===== config.mk =====
export PLATFORM = ihp-sg13g2
export DESIGN_NAME = wb_cmd_master
export DESIGN_NICKNAME = d
export VERILOG_FILES = /design/src/rtl/wb_cmd_master.sv
export SDC_FILE = /design/constraint.sdc
export NUM_CORES = 1
export LEC_CHECK = 0
export BUFFER_PORTS_ARGS = -buffer_cell sg13g2_buf_2
export CORE_MARGIN = 20
export CORE_UTILIZATION = 53
export CTS_CLUSTER_SIZE = 7
export DETAILED_ROUTE_END_ITERATION = 8
export MAX_ROUTING_LAYER = Metal4
export PLACE_DENSITY = 0.91
export REMOVE_ABC_BUFFERS = 1
export SLEW_MARGIN = 0
export SYNTH_ARGS = -nofsm -noshare
export SYNTH_HDL_FRONTEND = slang
export SYNTH_SLANG_ARGS = --single-unit

===== constraint.sdc =====
create_clock -name clk_i -period 2.8 [get_ports clk_i]
set_clock_uncertainty 0.05 [all_clocks]
set_input_delay 0.42 -clock clk_i [delete_from_list [all_inputs] [get_ports clk_i]]
set_output_delay 0.42 -clock clk_i [all_outputs]
set_load 0.005 [all_outputs]

===== src/rtl/wb_cmd_master.sv =====
// +--------------------------------------------------------------------------+
// | wb_cmd_master: Wishbone B3 classic single-transaction initiator with     |
// | wait states, retry back-off, bus error and no-response timeout.          |
// | Revision: 1.0                                                            |
// +--------------------------------------------------------------------------+
`default_nettype none

module wb_cmd_master #(
  parameter int WB_AW     = 32,
  parameter int WB_DW     = 32,
  parameter int TIMEOUT   = 255,
  parameter int MAX_RETRY = 3
) (
  input  logic               clk_i,
  input  logic               rst_i,
  input  logic               cmd_valid_i,
  output logic               cmd_ready_o,
  input  logic               cmd_we_i,
  input  logic [WB_AW-1:0]   cmd_adr_i,
  input  logic [WB_DW-1:0]   cmd_dat_i,
  input  logic [WB_DW/8-1:0] cmd_sel_i,
  output logic               rsp_valid_o,
  input  logic               rsp_ready_i,
  output logic [WB_DW-1:0]   rsp_dat_o,
  output logic               rsp_err_o,
  output logic               rsp_tmo_o,
  output logic [WB_AW-1:0]   wb_adr_o,
  output logic [WB_DW-1:0]   wb_dat_o,
  output logic [WB_DW/8-1:0] wb_sel_o,
  output logic               wb_we_o,
  output logic               wb_cyc_o,
  output logic               wb_stb_o,
  input  logic [WB_DW-1:0]   wb_dat_i,
  input  logic               wb_ack_i,
  input  logic               wb_err_i,
  input  logic               wb_rty_i,
  output logic               busy_o
);

  localparam int SW = WB_DW / 8;
  localparam int TW = $clog2(TIMEOUT + 1);
  localparam int RW = (MAX_RETRY > 0) ? $clog2(MAX_RETRY + 1) : 1;
  localparam logic [TW-1:0] TMO_LIMIT = TW'(TIMEOUT);
  localparam logic [RW-1:0] RTY_LIMIT = RW'(MAX_RETRY);

  localparam logic [1:0] S_IDLE    = 2'd0;
  localparam logic [1:0] S_BUS     = 2'd1;
  localparam logic [1:0] S_BACKOFF = 2'd2;
  localparam logic [1:0] S_RESP    = 2'd3;

  logic [1:0]       state_q, state_d;
  logic [TW-1:0]    tcnt_q, tcnt_d;
  logic [RW-1:0]    rcnt_q, rcnt_d;
  logic [WB_AW-1:0] adr_q, adr_d;
  logic [WB_DW-1:0] dat_q, dat_d;
  logic [SW-1:0]    sel_q, sel_d;
  logic             we_q, we_d;
  logic             cyc_q, cyc_d;
  logic [WB_DW-1:0] rdat_q, rdat_d;
  logic             rerr_q, rerr_d;
  logic             rtmo_q, rtmo_d;

  always_ff @(posedge clk_i) begin
    if (rst_i) begin
      state_q <= S_IDLE;
      tcnt_q  <= '0;
      rcnt_q  <= '0;
      adr_q   <= '0;
      dat_q   <= '0;
      sel_q   <= '0;
      we_q    <= 1'b0;
      cyc_q   <= 1'b0;
      rdat_q  <= '0;
      rerr_q  <= 1'b0;
      rtmo_q  <= 1'b0;
    end else begin
      state_q <= state_d;
      tcnt_q  <= tcnt_d;
      rcnt_q  <= rcnt_d;
      adr_q   <= adr_d;
      dat_q   <= dat_d;
      sel_q   <= sel_d;
      we_q    <= we_d;
      cyc_q   <= cyc_d;
      rdat_q  <= rdat_d;
      rerr_q  <= rerr_d;
      rtmo_q  <= rtmo_d;
    end
  end

  // Slave responses are prioritised err > ack > rty > timeout.
  always_comb begin
    state_d = state_q;
    tcnt_d  = tcnt_q;
    rcnt_d  = rcnt_q;
    case (state_q)
      S_IDLE: begin
        if (cmd_valid_i) begin
          state_d = S_BUS;
          tcnt_d  = '0;
          rcnt_d  = '0;
        end
      end
      S_BUS: begin
        if (wb_err_i || wb_ack_i) begin
          state_d = S_RESP;
        end else if (wb_rty_i) begin
          if (rcnt_q < RTY_LIMIT) begin
            rcnt_d  = rcnt_q + 1'b1;
            state_d = S_BACKOFF;
          end else begin
            state_d = S_RESP;
          end
        end else begin
          tcnt_d = tcnt_q + 1'b1;
          if (tcnt_d == TMO_LIMIT) state_d = S_RESP;
        end
      end
      S_BACKOFF: begin
        tcnt_d  = '0;
        state_d = S_BUS;
      end
      S_RESP: begin
        if (rsp_ready_i) state_d = S_IDLE;
      end
      default: state_d = S_IDLE;
    endcase
  end

  always_comb begin
    adr_d  = adr_q;
    dat_d  = dat_q;
    sel_d  = sel_q;
    we_d   = we_q;
    rdat_d = rdat_q;
    rerr_d = rerr_q;
    rtmo_d = rtmo_q;
    if (state_q == S_IDLE && cmd_valid_i) begin
      adr_d = cmd_adr_i;
      dat_d = cmd_dat_i;
      sel_d = cmd_sel_i;
      we_d  = cmd_we_i;
    end
    if (state_q == S_BUS && state_d == S_RESP) begin
      we_d   = 1'b0;
      rdat_d = '0;
      rerr_d = 1'b0;
      rtmo_d = 1'b0;
      if (wb_err_i)       rerr_d = 1'b1;
      else if (wb_ack_i)  rdat_d = we_q ? '0 : wb_dat_i;
      else if (wb_rty_i)  rerr_d = 1'b1;
      else                rtmo_d = 1'b1;
    end
    if (state_q == S_RESP && rsp_ready_i) begin
      rdat_d = '0;
      rerr_d = 1'b0;
      rtmo_d = 1'b0;
    end
  end

  assign cyc_d       = (state_d == S_BUS);
  assign cmd_ready_o = (state_q == S_IDLE) && !rst_i;
  assign rsp_valid_o = (state_q == S_RESP);
  assign busy_o      = (state_q != S_IDLE);
  assign rsp_dat_o   = rdat_q;
  assign rsp_err_o   = rerr_q;
  assign rsp_tmo_o   = rtmo_q;
  assign wb_adr_o    = adr_q;
  assign wb_dat_o    = dat_q;
  assign wb_sel_o    = sel_q;
  assign wb_we_o     = we_q;
  assign wb_cyc_o    = cyc_q;
  assign wb_stb_o    = cyc_q;

endmodule

`default_nettype wire


==> flow_summary.toml, run 1 <==
[die]
die_x_um = 177
start_util = 0.551
core_area_sq_um = 18100
die_y_um = 177
num_rows = 35
die_area_sq_um = 31400
ios = 216
tap_cells = 0

[worst_hold_path]
min_path_type = "in2reg"

[cts]
cts_root_buffer = "buf_4"
clk_path_buf_depth = 3
cts.sinks = 116
cts_hold_buffers = 0
clk_pin_slew_worst_paths_ns = 0.04
cts_buffers = 49
clk-insertion-delay-late_ns = 0.42
cts_resized = 0
post-cts-setup-buffer-count = 0
cts_tree = "done"
htreeDepth = 5

[finish]
drive_gt1_frac = 0.292
diodes = 0
postLayoutCellArea_sq_um = 13500
layoutNonFillerInstCount = 949
nNetsFinal = 1047
final_cell_mix = "buf_2 (217), nand2_1 (140), dfrbpq_1 (116), tiehi (116), a21oi_1 (76)"
area_growth_pct = 35.0
layout_commonest_cell = "buf_2"

[worst_setup_path]
critical_path_required_ns = 2.33
crit_type = "reg2out"
cpPeakStageDelay_ns = 0.23
critical_path.max_fanout = 8
slowest_stage = "dfrbpq_1"
cp_num_buf_inv = 3
crit_chain = "buf_1 -> nor2_2 -> inv_1 -> nor2_1 -> buf_2"
r2r_setup_slack_ns = 1.02
critical_path_arrival_ns = 1.32
crit_path_end_kind = "output pin"
cp-start-kind = "register"
cp_top_family = "buffers and inverters"

[power]
pwr-share-clk = 0.340
cellPowerDensity_nw_per_um2 = 302
power_switching_mw = 0.722
ir_drop_v = 0.00789
p_int_mw = 3.34
seqPwrFrac = 0.580
p_sw_frac = 0.178
combPwrFrac = 0.080
p_leak_nw = 373

[synth]
synth_compound_area_frac = 0.0860
ys.flop_type = "dfrbpq_1"
synthCells = 550
yosysTopAreaCellShare = 0.570
netlist_area_sq_um = 9980
synth_seq_area_share = 0.570
synth_mux_area_frac = 0.0646
synth-simple-area-share = 0.211
synth_top_area_cell = "dfrbpq_1"
synth_warnings = 1
synth.area.top_cells = "dfrbpq_1 (57%), nand2_1 (10%), a21oi_1 (6.9%)"
avgSynthCellArea_sq_um = 18.1
synth-seq-cells = 116
synth-xor-area-share = 0.00436
yosysUniqueCellTypes = 35
synth_comb_area_leader = "simple AND/OR/NAND/NOR gates"

[grt]
grt_pass1_vias = 5026
grt_max_degree = 17
antenna_found_initial = 0
grt_pass1_wl_um = 35700
grt_overflow = 0
grt_util_all_layers = 0.141

[detailed_routing]
num_vias = 4919
viasPerCell = 5.18
drt_wl_total_um = 23800
drc = 0
drtIter0Drc = 198
post_drt_wl_per_cell_um = 25.1
first_pass_iters = 4
ant_nets = 0

[outcome]
run_status = "complete, but fails checks"
violations = "fanout limit"

[place]
io_buffers = 215
dp_hpwl_um = 19100
dp.cells = 888
globalplace.congestion = 0.663
placed_area_sq_um = 12500

[sta]
finalSetupViolCount = 0
drv_fanout = 1
post-route-min-period_ns = 1.79
fin_crit_sh = 0.638
max_slew.worst_pin.slew_ns = 0.377
grt_setup_unrepaired = "no"
fmax_mhz = 560
hold_viol = 0
max-slew-margin-rel = 0.850
report.final.slew_viol_count = 0

[job]
cap_viol_max_count = 0
## per-stage QoR
| stage | hold WS [ns] | setup TNS (ns) | utilization | power [mW] | setup WS [ns] |
|---|---|---|---|---|---|
| global placement | 0.236 | 0 | 0.693 | 2.69 | 1.08 |
| detailed placement | 0.239 | 0 | 0.693 | 2.70 | 1.06 |
| floorplan | 0.213 | -0.0430 | - | 2.53 | -0.00860 |
| global route | 0.0857 | 0 | 0.744 | 4.20 | 0.920 |
| CTS | 0.105 | 0 | 0.744 | 4.07 | 1.01 |
| finish | 0.116 | 0 | 0.744 | 4.06 | 1.01 |
## per-layer routing
layer   wire [um]  GRT usage  vias up
Metal4        737          0        0
Metal3       8550      0.128      119
Metal5          0          -        -
Metal2      14500      0.300     2229
Metal1          -          -     2571
## power by group through the flow
stage	sequential, mW	clock [mW]	combinational, mW
after floorplan	2.38	0	0.153
after global placement	2.38	0	0.311
after detailed placement	2.38	0	0.317
after CTS	2.36	1.39	0.319
after global routing	2.36	1.48	0.357
final	2.36	1.38	0.323
## path summary, 6_finish.rpt
kind / from / end / cells past startpoint
min reg2reg: wb_adr_o[6] / wb_adr_o[6] / 2
max reg2reg: state_q[0] / wb_adr_o[3] / 9
max: state_q[0] / cmd_ready_o / 5
min: cmd_dat_i[2] / wb_dat_o[2] / 3
## Yosys cell counts, types with 3 or more instances
master      n
a21oi_1    76
a221oi_1    8
and2_1     70
buf_1      21
buf_16      3
buf_2       8
buf_4       3
buf_8       8
dfrbpq_1  116
inv_1       7
mux2_1     30
mux2_2      5
nand2_1   140
nand2b_1    4
nand3_1     4
nor2_1     12
nor3_1      6
nor4_1      3
o21ai_1     3
xnor2_1     3
## cell type report
cell class	instances	area, sq um
Sequential cell	116	5680
Inverter	7	38.1
Timing Repair Buffer	266	2320
Fill cell	826	4630
Clock buffer	49	856
Clock inverter	12	65.3
Tie cell	116	842
Multi-Input combinational cell	383	3660
## logic make-up (layout without fill, tap and decap cells)
logic type | Yosys count | after routing
AND/OR/NAND/NOR | 256 | 256
flip-flops | 116 | 116
AO/OA/AOI/OAI | 89 | 89
buffers and inverters | 50 | 334
multiplexers | 35 | 35
XOR/XNOR | 3 | 3
other | 1 | 116
## sequential cells by signal (all words and copies together), names as in the netlist
| signal | cells |
|---|---|
| wb_sel_o | 4 |
| state_q | 2 |
| tcnt_q | 8 |
| wb_dat_o | 32 |
| wb_adr_o | 32 |
| rsp_err_o | 1 |
| rsp_tmo_o | 1 |
| rsp_dat_o | 32 |
| wb_cyc_o | 1 |
| rcnt_q | 2 |
| wb_we_o | 1 |
## worst register-to-register path: stages, from the launching register on
cell and delay [ns]:
dfrbpq_1 0.25, buf_1 0.15, nor2_2 0.10, nand2_1 0.15, buf_1 0.20, buf_1 0.20, buf_1 0.17, buf_1 0.16
nand2_1 0.09, a21oi_1 0.11
No activity file was read; power rests on OpenSTA's default activity.
==> run 2: changes to the inputs <==
--- a/config.mk
+++ b/config.mk
@@ -7,11 +7,11 @@
 export LEC_CHECK = 0
 export BUFFER_PORTS_ARGS = -buffer_cell sg13g2_buf_2
 export CORE_MARGIN = 20
-export CORE_UTILIZATION = 53
+export CORE_UTILIZATION = 51
 export CTS_CLUSTER_SIZE = 7
 export DETAILED_ROUTE_END_ITERATION = 8
 export MAX_ROUTING_LAYER = Metal4
-export PLACE_DENSITY = 0.91
+export PLACE_DENSITY = 0.88
 export REMOVE_ABC_BUFFERS = 1
 export SLEW_MARGIN = 0
 export SYNTH_ARGS = -nofsm -noshare
==> constraint.sdc (replaced) <==
create_clock -name clk_i -period 1.85 [get_ports clk_i]
set_clock_uncertainty 0.05 [all_clocks]
set_input_delay 0.2775 -clock clk_i [delete_from_list [all_inputs] [get_ports clk_i]]
set_output_delay 0.2775 -clock clk_i [all_outputs]
set_load 0.005 [all_outputs]
==> flow_summary.toml, run 2 (synthesized netlist as in run 1, its figures left out) <==
[die]
die_y_um = 180
tap_cells = 0
die_x_um = 180
die_area_sq_um = 32400
ios = 216
core_area_sq_um = 19000
num_rows = 36
start_util = 0.525

[cts]
htreeDepth = 5
cts_hold_buffers = 0
clk_pin_slew_worst_paths_ns = 0.02
clk_path_buf_depth = 3
cts.sinks = 116
cts_tree = "done"
cts_buffers = 49
clk-insertion-delay-late_ns = 0.35
cts_root_buffer = "buf_8"
cts_resized = 0
post-cts-setup-buffer-count = 0

[finish]
nNetsFinal = 1054
multi_input_area_sq_um = 3660
final_util = 0.745
final_cell_mix = "buf_2 (217), nand2_1 (140), dfrbpq_1 (116), tiehi (116), a21oi_1 (76)"
layoutNonFillerInstCount = 956
diodes = 0
postLayoutCellArea_sq_um = 14200
drive_gt1_frac = 0.290
area_growth_pct = 42.0
layout_commonest_cell = "buf_2"
regArea_sq_um = 5680
nFillCells = 834

[worst_setup_path]
cpPeakStageDelay_ns = 0.26
crit_path_end_kind = "register"
cp-start-kind = "register"
critical_path_arrival_ns = 1.75
crit_type = "reg2reg"
slowest_stage = "buf_1"
critical_path.max_fanout = 8
critical_path_required_ns = 2.03
cp_top_family = "buffers and inverters"
path_common_cell = "buf_1"
crit_chain = "nand3_1 -> or4_1 -> a221oi_1 -> buf_1 -> buf_1 -> mux2_2"
cp_num_buf_inv = 2

[sta]
timing.hold.ws_ns = 0.0427
grt_setup_unrepaired = "no"
drv_fanout = 1
hold_viol = 0
setup_slack_ns = 0.282
max_slew.worst_pin.slew_ns = 0.405
fin_crit_sh = 0.848
finalSetupViolCount = 0
post-route-min-period_ns = 1.57
max-slew-margin-rel = 0.838
report.final.slew_viol_count = 0
finalSetupTns_ns = 0
fmax_mhz = 638

[outcome]
violations = "fanout limit"
run_status = "complete, but fails checks"

[grt]
grt_overflow = 0
grt_max_degree = 17
grt_util_all_layers = 0.145
antenna_found_initial = 0
grt_pass1_vias = 4992
grt_pass1_wl_um = 37500

[power]
p_leak_nw = 410
ir_drop_v = 0.0233
power.total_mw = 7.69
cellPowerDensity_nw_per_um2 = 543

[detailed_routing]
ant_nets = 0
first_pass_iters = 4
viasPerCell = 5.21
drc = 0
drt_wl_total_um = 25300
post_drt_wl_per_cell_um = 26.5
drtIter0Drc = 368
num_vias = 4979

[place]
dp_hpwl_um = 19800
globalplace.congestion = 0.640
io_buffers = 215
place_ws_ns = 0.305
dp.cells = 895
placed_area_sq_um = 12600

[worst_hold_path]
min_path_type = "in2reg"

[job]
cap_viol_max_count = 0
==> run 2: changes by cell type in the layout (fill, tap and decap cells not counted) <==
cell / delta
buf_1: +7
buf_16: +16
buf_4: -33
buf_8: +17
==> run 2: tightest hold or removal path: cells and delay by family <==
family	cells	cell delay, ns
buf+inv	1	0.06
compound gates	1	0.05
simple gates	1	0.03
==> run 2: layer usage <==
| metal | wire length (um) | vias to the layer above | GRT usage | part of all wire |
|---|---|---|---|---|
| Metal2 | 15200 | 2221 | 0.308 | 0.60 |
| Metal1 | - | 2596 | - | - |
| Metal3 | 8860 | 162 | 0.129 | 0.35 |
| Metal4 | 1200 | 0 | 0.00311 | 0.048 |
| Metal5 | 0 | - | - | 0 |
==> run 2: cell type report <==
cell class / instances / share of cell area
sequential: 116 / 0.401
multi-input combinational: 383 / 0.258
timing repair buffer: 273 / 0.168
clock buffer: 49 / 0.106
tie: 116 / 0.0594
clock inverter: 12 / 0.00461
inverter: 7 / 0.00269
==> run 2: report_power, final <==
| group | switching [mW] | internal [mW] |
|---|---|---|
| Clock | 1.03 | 2.58 |
| Sequential | 0.0384 | 3.54 |
| Combinational | 0.272 | 0.228 |
| Total | 1.34 | 6.35 |
==> run 2: worst paths after layout <==
check	start	endpoint	slack, ns	depth (start not counted)
worst max-delay path	tcnt_q[2]	rsp_dat_o[0]	0.28	6
worst min-delay path	cmd_dat_i[8]	wb_dat_o[8]	0.04	3
worst max register to register	tcnt_q[2]	rsp_dat_o[0]	0.28	6
worst min register to register	rcnt_q[1]	rcnt_q[1]	0.24	2
==> run 3: changes to the inputs <==
==> constraint.sdc (replaced) <==
create_clock -name clk_i -period 1.5 [get_ports clk_i]
set_clock_uncertainty 0.05 [all_clocks]
set_input_delay 0.225 -clock clk_i [delete_from_list [all_inputs] [get_ports clk_i]]
set_output_delay 0.225 -clock clk_i [all_outputs]
set_load 0.005 [all_outputs]
==> flow_summary.toml, run 3 (synthesized netlist as in run 1, its figures left out) <==
[finish]
layout_commonest_cell = "buf_2"
final_cell_mix = "buf_2 (229), nand2_1 (140), dfrbpq_1 (116), tiehi (116), a21oi_1 (76)"
diodes = 0
nNetsFinal = 1120
drive_gt1_frac = 0.285
area_growth_pct = 52.6
nFillCells = 694
layoutNonFillerInstCount = 1022

[place]
place_ws_ns = 0.0366
io_buffers = 215
globalplace.congestion = 0.653
dp.cells = 898
dp_hpwl_um = 18900

[job]
cap_viol_max_count = 0

[detailed_routing]
drt_wl_total_um = 29600
drc = 0
drtIter0Drc = 525
ant_nets = 0
first_pass_iters = 5
viasPerCell = 5.55
num_vias = 5667
post_drt_wl_per_cell_um = 29.0

[grt]
grt_util_all_layers = 0.170
grt_overflow = 0
grt_pass1_wl_um = 43100
grt_max_degree = 17
grt_pass1_vias = 5532
antenna_found_initial = 0

[die]
die_area_sq_um = 32400
tap_cells = 0
ios = 216
die_x_um = 180
core_area_sq_um = 19000
num_rows = 36
start_util = 0.525
die_y_um = 180

[cts]
cts_tree = "done"
clk-insertion-delay-late_ns = 0.36
cts_buffers = 49
htreeDepth = 5
cts.sinks = 116
clk_pin_slew_worst_paths_ns = 0.03
cts_root_buffer = "buf_8"
clk_path_buf_depth = 3

[worst_setup_path]
rr_worst_depth = 6
rr_endpoint = "wb_dat_o[21]"
r2r_setup_slack_ns = 0.10
crit_path_end_kind = "register"
critical_path_arrival_ns = 1.56
critical_path.max_fanout = 8
crit_type = "reg2reg"
r2r-start = "state_q[0]"
critical_path_required_ns = 1.66
cp-start-kind = "register"

[sta]
drv_fanout = 1
max_slew.worst_pin.slew_ns = 0.414
timing.hold.ws_ns = 0.0130
report.final.slew_viol_count = 0
setup_slack_ns = 0.101
post-route-min-period_ns = 1.40
grt_setup_unrepaired = "no"
hold_viol = 0
fin_crit_sh = 0.932
finalSetupViolCount = 0
max-slew-margin-rel = 0.835
fmax_mhz = 715

[worst_hold_path]
whs_path_depth = 3
min_path_type = "in2reg"
worstHoldStart = "cmd_adr_i[29]"
whs_endpoint = "wb_adr_o[29]"

[outcome]
run_status = "complete, but fails checks"
violations = "fanout limit"

[power]
ir_drop_v = 0.0178
p_leak_nw = 379
cellPowerDensity_nw_per_um2 = 637
[run 3: final cells by class]
class	instances	area (sq um)	share of cell area
Multi-Input combinational cell	383	3660	0.240
Sequential cell	116	5680	0.373
Clock inverter	12	65.3	0.00429
Timing Repair Buffer	339	3430	0.226
Tie cell	116	842	0.0553
Inverter	7	38.1	0.00250
Clock buffer	49	1500	0.0988
[run 3: repair_timing]
item                                   CTS  global route
resized for setup                        0             5
hold buffers                            59             1
setup buffers                            0             3
setup endpoints to repair                0            23
endpoints found under the hold margin   59             1
[run 3: per-stage QoR]
stage,total power [mW],utilization,cell area (sq um),setup TNS (ns)
final,9.70,0.801,15200,0
after global routing,9.95,0.801,15200,0
after CTS,9.63,0.798,15200,0
after detailed placement,5.05,0.665,12600,0
after global placement,5.03,0.664,12600,0
after floorplan,4.73,-,10200,-59.44
[run 3: worst max-delay path, cell delays in order (launching register included)]
cell	delay (ns)
dfrbpq_1	0.24
nor2_2	0.19
and2_1	0.22
buf_2	0.17
buf_2	0.16
nand2_1	0.11
a21oi_1	0.13
[run 3: worst max path at each step]
stage,endpoint,cells past startpoint,from,slack (ns)
after detailed placement,rsp_dat_o[29],6,tcnt_q[4],0.04
after global routing,rsp_dat_o[19],6,tcnt_q[4],0.02
after floorplan,rsp_dat_o[0],4,tcnt_q[4],-1.28
after global placement,rsp_dat_o[13],6,tcnt_q[1],0.06
final,wb_dat_o[21],6,state_q[0],0.10
after CTS,rsp_dat_o[29],6,tcnt_q[4],0.03
[run 3: where the power goes]
part,switching [mW],internal [mW]
clock network,1.34,3.18
registers,0.0532,4.37
logic,0.380,0.378
total,1.77,7.92
[run 3: metal layers]
metal | up-vias | track usage | wire [um]
Metal5 | - | - | 0
Metal1 | 2728 | - | -
Metal3 | 298 | 0.141 | 9930
Metal4 | 0 | 0.0126 | 2340
Metal2 | 2641 | 0.363 | 17300
